===== config.mk =====
export PLATFORM = asap7
export DESIGN_NAME = writeback_stage
export DESIGN_NICKNAME = d
export VERILOG_FILES = /design/src/rtl/wb_pkg.sv /design/src/rtl/load_extender.sv /design/src/rtl/writeback_stage.sv
export SDC_FILE = /design/constraint.sdc
export NUM_CORES = 1
export LEC_CHECK = 0
export BUFFER_PORTS_ARGS = -buffer_cell BUFx2_ASAP7_75t_R
export CORE_MARGIN = 1
export CORE_UTILIZATION = 39
export CORNER = WC
export DETAILED_ROUTE_END_ITERATION = 10
export SYNTH_ARGS = -nofsm -noshare
export SYNTH_HDL_FRONTEND = slang
export SYNTH_SLANG_ARGS = --single-unit

===== constraint.sdc =====
# times in ps, capacitances in fF
create_clock -name clk -period 965 [get_ports clk]
set_clock_uncertainty 5 [all_clocks]
set_input_delay 193 -clock clk [delete_from_list [all_inputs] [get_ports clk]]
set_output_delay 193 -clock clk [all_outputs]
set_load 10 [all_outputs]

===== src/rtl/wb_pkg.sv =====
// rtl/wb_pkg.sv - write-back stage encodings and the load misalignment predicate
package wb_pkg;

    localparam logic [1:0] MTR_ALU  = 2'b00;
    localparam logic [1:0] MTR_MEM  = 2'b01;
    localparam logic [1:0] MTR_LINK = 2'b10;

    localparam logic [2:0] LD_W  = 3'b000;
    localparam logic [2:0] LD_B  = 3'b001;
    localparam logic [2:0] LD_BU = 3'b010;
    localparam logic [2:0] LD_H  = 3'b011;
    localparam logic [2:0] LD_HU = 3'b100;

    // Unknown load types behave as lw, so they need word alignment too.
    function automatic logic load_is_misaligned(input logic [2:0] load_type, input logic [1:0] addr);
        logic mis;
        case (load_type)
            LD_B, LD_BU: mis = 1'b0;
            LD_H, LD_HU: mis = addr[0];
            default:     mis = (addr != 2'b00);
        endcase
        return mis;
    endfunction

endpackage


===== src/rtl/load_extender.sv =====
// rtl/load_extender.sv - selects the addressed byte/half of a load word and sign/zero-extends it
module load_extender
    import wb_pkg::*;
(
    input  logic [31:0] raw_word,
    input  logic [1:0]  addr,
    input  logic [2:0]  load_type,
    output logic [31:0] ext_data
);

    logic [7:0]  lane_byte;
    logic [15:0] lane_half;

    always_comb begin
        case (addr)
            2'd0:    lane_byte = raw_word[7:0];
            2'd1:    lane_byte = raw_word[15:8];
            2'd2:    lane_byte = raw_word[23:16];
            default: lane_byte = raw_word[31:24];
        endcase
        lane_half = addr[1] ? raw_word[31:16] : raw_word[15:0];
    end

    always_comb begin
        case (load_type)
            LD_B:    ext_data = {{24{lane_byte[7]}}, lane_byte};
            LD_BU:   ext_data = {24'd0, lane_byte};
            LD_H:    ext_data = {{16{lane_half[15]}}, lane_half};
            LD_HU:   ext_data = {16'd0, lane_half};
            default: ext_data = raw_word;
        endcase
    end

endmodule


===== src/rtl/writeback_stage.sv =====
// rtl/writeback_stage.sv - MEM/WB register, write-back select and retire counter; WB_FWD_BYPASS_EN adds a forwarding tap
module writeback_stage
    import wb_pkg::*;
#(
    parameter int CNT_W = 32
) (
    input  logic             clk,
    input  logic             reset,
    input  logic             stall,
    input  logic             flush,
    input  logic             mem_valid,
    input  logic             mem_RegWrite,
    input  logic [4:0]       mem_Write_register,
    input  logic [1:0]       mem_MemtoReg,
    input  logic [2:0]       mem_LoadType,
    input  logic [31:0]      mem_ALU_out,
    input  logic [31:0]      mem_Read_data,
    input  logic [31:0]      mem_PC_plus4,
`ifdef WB_FWD_BYPASS_EN
    input  logic [4:0]       rs_addr,
    input  logic [4:0]       rt_addr,
    output logic             fwd_valid,
    output logic [4:0]       fwd_reg,
    output logic [31:0]      fwd_data,
    output logic             rs_hit,
    output logic             rt_hit,
`endif
    output logic             RegWrite,
    output logic [4:0]       Write_register,
    output logic [31:0]      Write_data,
    output logic             load_misalign,
    output logic [CNT_W-1:0] retired
);

    logic        wb_valid;
    logic        wb_RegWrite;
    logic [4:0]  wb_Write_register;
    logic [1:0]  wb_MemtoReg;
    logic [2:0]  wb_LoadType;
    logic [31:0] wb_ALU_out;
    logic [31:0] wb_Read_data;
    logic [31:0] wb_PC_plus4;
    logic [31:0] load_value;

    always_ff @(posedge clk or posedge reset) begin
        if (reset) begin
            wb_valid          <= 1'b0;
            wb_RegWrite       <= 1'b0;
            wb_Write_register <= 5'd0;
            wb_MemtoReg       <= 2'd0;
            wb_LoadType       <= 3'd0;
            wb_ALU_out        <= 32'd0;
            wb_Read_data      <= 32'd0;
            wb_PC_plus4       <= 32'd0;
            retired           <= '0;
        end else begin
            if (flush) begin
                wb_valid <= 1'b0;
            end else if (!stall) begin
                wb_valid          <= mem_valid;
                wb_RegWrite       <= mem_RegWrite;
                wb_Write_register <= mem_Write_register;
                wb_MemtoReg       <= mem_MemtoReg;
                wb_LoadType       <= mem_LoadType;
                wb_ALU_out        <= mem_ALU_out;
                wb_Read_data      <= mem_Read_data;
                wb_PC_plus4       <= mem_PC_plus4;
            end
            // An instruction retires when it leaves WB, which a stall prevents.
            if (wb_valid && !stall)
                retired <= retired + 1'b1;
        end
    end

    load_extender u_load_extender (
        .raw_word  (wb_Read_data),
        .addr      (wb_ALU_out[1:0]),
        .load_type (wb_LoadType),
        .ext_data  (load_value)
    );

    always_comb begin
        load_misalign  = wb_valid && (wb_MemtoReg == MTR_MEM)
                         && load_is_misaligned(wb_LoadType, wb_ALU_out[1:0]);
        RegWrite       = wb_valid && wb_RegWrite && (wb_Write_register != 5'd0) && !load_misalign;
        Write_register = wb_valid ? wb_Write_register : 5'd0;
        Write_data     = 32'd0;
        if (wb_valid) begin
            case (wb_MemtoReg)
                MTR_MEM:  Write_data = load_value;
                MTR_LINK: Write_data = wb_PC_plus4;
                default:  Write_data = wb_ALU_out;
            endcase
        end
    end

`ifdef WB_FWD_BYPASS_EN
    assign fwd_valid = RegWrite;
    assign fwd_reg   = Write_register;
    assign fwd_data  = Write_data;
    assign rs_hit    = RegWrite && (rs_addr == Write_register);
    assign rt_hit    = RegWrite && (rt_addr == Write_register);
`endif

endmodule


==> flow_metrics.env, run 1 <==
export IMPL_status="finished clean"
export IMPL_cts_hold_buf=0
export IMPL_routedWlPerCell_um=2.29
export IMPL_pre_cts_ws_ps=179
export IMPL_r2r_start="wb_valid$_DFFE_PP0P_"
export IMPL_synth_ff_latch_count=140
export IMPL_tns_ps=0
export IMPL_initial_core_util_pct=39.4
export IMPL_synth_distinct_cells=29
export IMPL_rr_endpoint="retired[27]$_DFFE_PP0P_"
export IMPL_reg2regPathDepth=5
export IMPL_port_buffers=182
export IMPL_clk_pin_slew_ps=26
export IMPL_hold_class="primary input to register"
export IMPL_grt_pass1_vias=7964
export IMPL_r2r_slack_ps=352
export IMPL_period_needed_ps=920
export IMPL_synth_area_per_cell_um2=0.143
export IMPL_register_area_um2=53.1
export IMPL_numCtsBuffers=17
export IMPL_grt_pass1_wl_mm=4.40
export IMPL_min_path_cells=2
export IMPL_postCtsSetupBuffers=0
export IMPL_netlist_instances=829
export IMPL_mostFrequentLayoutCell="BUFx2"
export IMPL_post_route_drc_count=0
export IMPL_ir_worst_vdd_v=0.00104
export IMPL_layout_drive_gt1_share_pct=42.7
export IMPL_max_freq_ghz=1.09
export IMPL_cp_required_ps=767
export IMPL_endpoint="Write_data[11]"
export IMPL_arrival_ps=722
export IMPL_diodes=0
export IMPL_chipHeight_um=19.4
export IMPL_drv_slew=0
export IMPL_hpwl_mm=2.07
export IMPL_netlist_area_um2=118
export IMPL_setup_violations=0
export IMPL_insertion_delay_ps=128
export IMPL_antenna_left=0
export IMPL_p_leak_nw=1350
export IMPL_multiInputGateArea_um2=57.8
export IMPL_fin_crit_sh_pct=95.4
export IMPL_cts_root_buf="BUFx4"
export IMPL_die_width_um=19.4
export IMPL_cts_resized=0
export IMPL_most_common_layout_cells="BUFx2, NAND2x1, DFFASRHQNx1, TIEHIx1, OA21x2"
export IMPL_relSlewSlack_pct=15.7
export IMPL_hold_violations=0
export IMPL_crit_path_start="wb_ALU_out[0]$_DFFE_PP0P_"
export IMPL_grt_overflow_total=0
export IMPL_area_delta_synth_final_pct=21.0
export IMPL_worst_setup_path_start_kind="register"
export IMPL_core_um2=300
export IMPL_rsz0062_at_grt="no"
export IMPL_wl_mm=2.89
export IMPL_n_fill_cell=1646
export IMPL_ctsHtreeMaxLevel=4
export IMPL_die_area_um2=378
export IMPL_rows=64
export IMPL_drt_initial_drc_count=269
export IMPL_ys_seq_area_share_pct=44.8
export IMPL_timing_final_ws_setup_ps=44.8
export IMPL_tightest_slew_ps=270
export IMPL_hold_ws_ps=75.3
export IMPL_drt_first_pass_iters=4
export IMPL_powerDensity_nw_per_um2=3060
export IMPL_cts_tree="built"
export IMPL_grt_max_degree=85
export IMPL_cap_violations=0
export IMPL_synth_warnings=1
export IMPL_final_nets=1232
export IMPL_end_kind="output pin"
export IMPL_via_per_inst=6.98
export IMPL_crit_fanout=15
export IMPL_place_gp_congestion=0.554
export IMPL_gr_usage_all_layers_pct=9.26
export IMPL_ioPinCount=183
export IMPL_critical_path_class="register to output pin"
export IMPL_vias=8805
export IMPL_cts_sinks=140
export IMPL_clock_path_buffers=2
-- state kept, by name, indices dropped and copies added, names as in the netlist --
name               flops
wb_PC_plus4           32
wb_Write_register      5
wb_valid               1
wb_ALU_out            32
wb_Read_data          32
wb_LoadType            3
wb_RegWrite            1
retired               32
wb_MemtoReg            2
-- Yosys cell counts --
cell         instances  area share [%]
NAND2x1            149              11
OA22x2              15             1.8
AND2x2              39             2.9
TIEHIx1              1           0.037
OR2x2                9            0.66
OR4x1               24             2.1
AO33x2               7            0.86
XOR2x2               1            0.14
OR5x1                3            0.30
AND5x1               1           0.098
NOR2x1              10            0.74
AND4x1              15             1.3
AO21x1              27             2.0
BUFx2               55             3.4
AOI211x1            14             2.1
AND3x1              10            0.74
AOI21x1              4            0.39
DFFASRHQNx1        140              45
OA211x2             48             4.7
XNOR2x1              2            0.30
OR3x1               19             1.4
INVx1               74             2.7
BUFx3                1           0.074
AO211x2              1            0.20
BUFx6f               2            0.25
AOI22x1              9             1.1
XNOR2x2             20             2.7
OA21x2             119              10
OAI21x1             10            0.98
-- critical path, cell delays in order, from the launching register on --
cell	delay, ps
DFFASRHQNx1	166
INVx1	79
OA211x2	86
OA211x2	67
OR4x1	70
AO33x2	66
BUFx2	57
-- cell type report --
class / count / area share, %
clock buffers: 22 / 3.00
inverters: 74 / 2.31
repair buffers: 191 / 9.85
clock inverters: 10 / 0.671
well taps: 128 / 2.60
tie cells: 140 / 4.27
flip-flops and latches: 140 / 37.0
multi-input cells: 556 / 40.3
-- metrics by stage --
step	util [%]	power (mW)	area, µm²	instances
finish	47.7	0.439	143	1261
global placement	46.0	0.306	138	1229
floorplan	-	0.282	125	968
global route	47.7	0.453	143	1261
CTS	47.7	0.441	143	1261
detailed placement	46.0	0.306	138	1229
-- metal layers --
metal	wire (µm)	GRT usage, %	up-vias
M1	-	-	3285
M5	98	2.65	0
M6	0	0	0
M7	0	0	-
M3	1310	16.7	512
M4	330	4.56	91
M2	1150	21.9	4917
-- kinds of logic (layout without fill, tap and decap cells) --
logic type	count (synthesis)	in the layout	synth area share, %
AO/OA/AOI/OAI	254	254	24.4
other	1	140	0.0369
flip-flops	140	140	44.8
buffers and inverters	132	297	6.44
AND/OR/NAND/NOR	279	279	21.2
XOR/XNOR	23	23	3.14
-- power breakdown --
| part | internal (mW) | switching (mW) |
|---|---|---|
| sequential | 0.139 | 0.0203 |
| combinational | 0.0634 | 0.0802 |
| clock | 0.0767 | 0.0576 |
-- worst min path at each step --
| stage | startpoint | end | slack, ps |
|---|---|---|---|
| after floorplan | retired[10]$_DFFE_PP0P_ | retired[10]$_DFFE_PP0P_ | 81 |
| after global placement | retired[10]$_DFFE_PP0P_ | retired[10]$_DFFE_PP0P_ | 87 |
| after detailed placement | retired[10]$_DFFE_PP0P_ | retired[10]$_DFFE_PP0P_ | 89 |
| after CTS | flush | wb_valid$_DFFE_PP0P_ | 69 |
| after global routing | flush | wb_valid$_DFFE_PP0P_ | 65 |
| final | flush | wb_valid$_DFFE_PP0P_ | 75 |
No activity file was read; power rests on OpenSTA's default activity.
==> run 2: changes to the inputs <==
--- a/config.mk
+++ b/config.mk
@@ -6,10 +6,12 @@
 export NUM_CORES = 1
 export LEC_CHECK = 0
 export BUFFER_PORTS_ARGS = -buffer_cell BUFx2_ASAP7_75t_R
-export CORE_MARGIN = 1
+export CELL_PAD_IN_SITES_DETAIL_PLACEMENT = 0
+export CELL_PAD_IN_SITES_GLOBAL_PLACEMENT = 1
 export CORE_UTILIZATION = 39
 export CORNER = WC
 export DETAILED_ROUTE_END_ITERATION = 10
+export PLACE_DENSITY_LB_ADDON = 0.1
 export SYNTH_ARGS = -nofsm -noshare
 export SYNTH_HDL_FRONTEND = slang
 export SYNTH_SLANG_ARGS = --single-unit
==> constraint.sdc (replaced) <==
# times in ps, capacitances in fF
create_clock -name clk -period 965 [get_ports clk]
set_clock_uncertainty 5 [all_clocks]
set_input_delay 193 -clock clk [delete_from_list [all_inputs] [get_ports clk]]
set_output_delay 193 -clock clk [all_outputs]
set_load 2 [all_outputs]
==> flow_metrics.env, run 2 (synthesized netlist as in run 1, its figures left out) <==
export IMPL_status="finished clean"
export IMPL_grt_pass1_wl_mm=4.42
export IMPL_register_area_um2=53.1
export IMPL_routedWlPerCell_um=2.33
export IMPL_layout_drive_gt1_share_pct=42.9
export IMPL_fin_crit_sh_pct=92.3
export IMPL_rsz0062_at_grt="no"
export IMPL_pwr_share_seq_pct=38.2
export IMPL_rows=64
export IMPL_cts_sinks=140
export IMPL_ctsHtreeMaxLevel=4
export IMPL_final_nets=1235
export IMPL_hp_start="flush"
export IMPL_initial_core_util_pct=39.4
export IMPL_postCtsSetupBuffers=0
export IMPL_cts_resized=0
export IMPL_grt_max_degree=80
export IMPL_cts_root_buf="BUFx4"
export IMPL_r2r_start="wb_valid$_DFFE_PP0P_"
export IMPL_ioPinCount=183
export IMPL_cap_violations=0
export IMPL_setup_violations=0
export IMPL_hold_violations=0
export IMPL_grt_overflow_total=0
export IMPL_wl_mm=2.95
export IMPL_post_route_drc_count=0
export IMPL_n_fill_cell=1665
export IMPL_p_leak_nw=1360
export IMPL_pre_cts_ws_ps=222
export IMPL_end_kind="output pin"
export IMPL_hold_ws_ps=74.7
export IMPL_die_area_um2=378
export IMPL_cp_required_ps=767
export IMPL_antenna_left=0
export IMPL_critPathMaxStageDelay_ps=139
export IMPL_p_sw_share_pct=31.7
export IMPL_cp_top_family="buffers and inverters"
export IMPL_vias=8901
export IMPL_crit_path_start="wb_ALU_out[1]$_DFFE_PP0P_"
export IMPL_most_common_layout_cells="BUFx2, NAND2x1, DFFASRHQNx1, TIEHIx1, OA21x2"
export IMPL_clk_pin_slew_ps=22
export IMPL_tightest_slew_ps=242
export IMPL_crit_chain="BUFx5 -> INVx1 -> OA211x2 -> OR4x1 -> AO33x2 -> BUFx2"
export IMPL_power_switching_mw=0.132
export IMPL_clock_path_buffers=2
export IMPL_mostFrequentLayoutCell="BUFx2"
export IMPL_timing_final_ws_setup_ps=74.7
export IMPL_hold_class="primary input to register"
export IMPL_grt_pass1_vias=7940
export IMPL_relSlewSlack_pct=24.5
export IMPL_drt_first_pass_iters=3
export IMPL_core_um2=300
export IMPL_period_needed_ps=890
export IMPL_cts_hold_buf=0
export IMPL_max_freq_ghz=1.12
export IMPL_gr_usage_all_layers_pct=9.38
export IMPL_via_per_inst=7.04
export IMPL_multiInputGateArea_um2=57.8
export IMPL_worst_setup_path_start_kind="register"
export IMPL_area_delta_synth_final_pct=21.3
export IMPL_insertion_delay_ps=128
export IMPL_fin_util_pct=47.8
export IMPL_chipHeight_um=19.4
export IMPL_cts_tree="built"
export IMPL_powerDensity_nw_per_um2=2910
export IMPL_hpwl_mm=2.10
export IMPL_crit_fanout=32
export IMPL_drt_initial_drc_count=162
export IMPL_power_frac_clock_pct=32.7
export IMPL_diodes=0
export IMPL_numCtsBuffers=17
export IMPL_crit_slowest_cell="DFFASRHQNx1"
export IMPL_tns_ps=0
export IMPL_place_gp_congestion=0.577
export IMPL_port_buffers=182
export IMPL_critical_path_class="register to output pin"
export IMPL_arrival_ps=692
export IMPL_cp_num_buf_inv=3
export IMPL_drv_slew=0
export IMPL_ir_worst_vdd_v=0.000987
export IMPL_die_width_um=19.4
export IMPL_power_frac_comb_pct=29.2
export IMPL_p_int_mw=0.284
run 2: layout make-up:
type	instances	area share, %
Multi-Input combinational cell	556	40.2
Sequential cell	140	36.9
Timing Repair Buffer	194	9.98
Tie cell	140	4.26
Clock buffer	25	3.31
Tap cell	128	2.60
Inverter	74	2.30
Clock inverter	7	0.416
run 2: final timing paths:
check | endpoint | slack [ps] | cells past startpoint
worst max-delay path | Write_data[12] | 75 | 6
worst min-delay path | wb_valid$_DFFE_PP0P_ | 75 | 2
worst max register to register | retired[29]$_DFFE_PP0P_ | 329 | 5
worst min register to register | retired[10]$_DFFE_PP0P_ | 93 | 1
max in group asynchronous | wb_PC_plus4[9]$_DFFE_PP0P_ | 605 | 3
min in group asynchronous | wb_PC_plus4[27]$_DFFE_PP0P_ | 119 | 2
run 2: worst reg2reg max path: stages, from the launching register on:
cell	delay, ps
DFFASRHQNx1	178
OR5x1	116
OR3x1	95
OR3x1	96
OR3x1	68
XNOR2x2	46
run 2: power by group through the flow:
stage	combinational, mW	clock (mW)	sequential, mW
finish	0.122	0.137	0.160
global route	0.128	0.143	0.161
CTS	0.122	0.139	0.160
detailed placement	0.122	0	0.162
global placement	0.122	0	0.162
floorplan	0.100	0	0.158
run 2: per-layer routing:
metal  vias up  GRT usage [%]  wire (µm)
M1        3291              -          -
M2        5022           22.3       1230
M3         479           16.9       1320
M4         109           4.07        283
M5           0           3.07        118
M6           0              0          0
M7           -              0          0
run 2: stage by stage:
stage | power, mW | cell area (µm²) | std cells
detailed placement | 0.284 | 138 | 1232
global route | 0.432 | 144 | 1264
finish | 0.418 | 144 | 1264
floorplan | 0.258 | 125 | 968
CTS | 0.421 | 144 | 1264
global placement | 0.284 | 138 | 1232
==> run 3: changes to the inputs <==
--- a/config.mk
+++ b/config.mk
@@ -10,6 +10,7 @@
 export CELL_PAD_IN_SITES_GLOBAL_PLACEMENT = 1
 export CORE_UTILIZATION = 39
 export CORNER = WC
+export CTS_BUF_LIST = BUFx4_ASAP7_75t_R
 export DETAILED_ROUTE_END_ITERATION = 10
 export PLACE_DENSITY_LB_ADDON = 0.1
 export SYNTH_ARGS = -nofsm -noshare
==> flow_metrics.env, run 3 (synthesized netlist as in run 1, its figures left out) <==
export IMPL_mostFrequentLayoutCell="BUFx2"
export IMPL_period_needed_ps=880
export IMPL_grt_max_degree=80
export IMPL_wl_mm=2.95
export IMPL_post_route_drc_count=0
export IMPL_cap_violations=0
export IMPL_port_buffers=182
export IMPL_relSlewSlack_pct=23.9
export IMPL_p_leak_nw=1300
export IMPL_crit_fanout=32
export IMPL_hold_ws_ps=84.1
export IMPL_vias=8881
export IMPL_grt_overflow_total=0
export IMPL_gr_usage_all_layers_pct=9.38
export IMPL_max_freq_ghz=1.14
export IMPL_power_frac_clock_pct=22.5
export IMPL_ir_worst_vdd_v=0.000712
export IMPL_chipHeight_um=19.4
export IMPL_end_kind="output pin"
export IMPL_n_fill_cell=1673
export IMPL_insertion_delay_ps=113
export IMPL_wl_m2_mm=1.22
export IMPL_ctsHtreeMaxLevel=4
export IMPL_initial_core_util_pct=39.4
export IMPL_cts_root_buf="BUFx4"
export IMPL_cts_tree="built"
export IMPL_fin_crit_sh_pct=91.2
export IMPL_diodes=0
export IMPL_grt_pass1_vias=7919
export IMPL_rsz0062_at_grt="no"
export IMPL_layout_drive_gt1_share_pct=42.9
export IMPL_die_area_um2=378
export IMPL_area_delta_synth_final_pct=19.1
export IMPL_route_m3_wl_mm=1.32
export IMPL_setup_violations=0
export IMPL_hold_class="primary input to register"
export IMPL_hpwl_mm=2.10
export IMPL_status="finished clean"
export IMPL_core_um2=300
export IMPL_cp_required_ps=767
export IMPL_drv_slew=0
export IMPL_routedWlPerCell_um=2.33
export IMPL_via_per_inst=7.03
export IMPL_cts_resized=0
export IMPL_power_switching_mw=0.129
export IMPL_power_frac_comb_pct=33.6
export IMPL_p_int_mw=0.232
export IMPL_tns_ps=0
export IMPL_powerDensity_nw_per_um2=2570
export IMPL_drt_first_pass_iters=4
export IMPL_clk_pin_slew_ps=36
export IMPL_cts_hold_buf=0
export IMPL_numCtsBuffers=17
export IMPL_p_sw_share_pct=35.5
export IMPL_worst_setup_path_start_kind="register"
export IMPL_wl_m4_um=285
export IMPL_clock_path_buffers=2
export IMPL_ioPinCount=183
export IMPL_arrival_ps=682
export IMPL_finalPower_mw=0.362
export IMPL_most_common_layout_cells="BUFx2, NAND2x1, DFFASRHQNx1, TIEHIx1, OA21x2"
export IMPL_final_nets=1235
export IMPL_grt_pass1_wl_mm=4.42
export IMPL_postCtsSetupBuffers=0
export IMPL_place_gp_congestion=0.577
export IMPL_tightest_slew_ps=244
export IMPL_cts_sinks=140
export IMPL_antenna_left=0
export IMPL_die_width_um=19.4
export IMPL_critical_path_class="register to output pin"
export IMPL_rows=64
export IMPL_drt_initial_drc_count=182
export IMPL_hold_violations=0
export IMPL_pwr_share_seq_pct=43.8
[run 3: cell count changes in the layout (fill, tap and decap cells not counted)]
| cell | before | now |
|---|---|---|
| BUFx10 | 19 | 0 |
| BUFx4 | 1 | 18 |
| INVx2 | 0 | 7 |
| BUFx8 | 4 | 0 |
| BUFx2 | 189 | 188 |
[run 3: worst paths after layout]
check | from | to | slack [ps] | cells past startpoint
setup / recovery | wb_ALU_out[1]$_DFFE_PP0P_ | Write_data[11] | 85 | 6
hold / removal | flush | wb_valid$_DFFE_PP0P_ | 84 | 2
hold reg to reg | retired[10]$_DFFE_PP0P_ | retired[10]$_DFFE_PP0P_ | 92 | 1
max in group asynchronous | reset | wb_PC_plus4[9]$_DFFE_PP0P_ | 596 | 3
min in group asynchronous | reset | wb_PC_plus4[27]$_DFFE_PP0P_ | 126 | 2
setup reg to reg | wb_valid$_DFFE_PP0P_ | retired[31]$_DFFE_PP0P_ | 328 | 5
[run 3: layer usage]
layer	up-vias	share of wire (%)	GRT usage, %
M7	-	0	0
M6	0	0	0
M5	0	4.0	3.04
M4	110	9.7	4.13
M3	474	45	16.8
M2	5006	41	22.5
M1	3291	-	-
[run 3: cell type report]
cell class                 instances  area (µm²)  area share, %
multi-input combinational        556        57.8           40.9
sequential                       140        53.1           37.6
timing repair buffer             194        14.3           10.2
tie                              140        6.12           4.34
tap                              128        3.73           2.64
inverter                          74        3.31           2.34
clock buffer                      18        1.84           1.30
clock inverter                    14        1.01          0.713
[run 3: per-stage QoR]
stage               setup WS [ps]  cell area [µm²]  std cells  util (%)
finish                       84.6              141       1264      47.0
global route                 57.5              141       1264      47.0
CTS                          87.9              141       1264      47.0
detailed placement            222              138       1232      46.0
global placement              224              138       1232      46.0
floorplan                    99.5              125        968         -
[run 3: power by group through the flow]
stage	Clock, mW	Combinational, mW	Sequential, mW
final	0.0816	0.122	0.159
after global routing	0.0874	0.128	0.160
after CTS	0.0834	0.122	0.159
after detailed placement	0	0.122	0.162
after global placement	0	0.122	0.162
after floorplan	0	0.100	0.158
[run 3: worst max-delay path, cell delays in order, from the launching register on]
cell         delay, ps
DFFASRHQNx1        144
BUFx5               95
INVx1               77
OA211x2             87
OR4x1               63
AO33x2              64
BUFx2               36
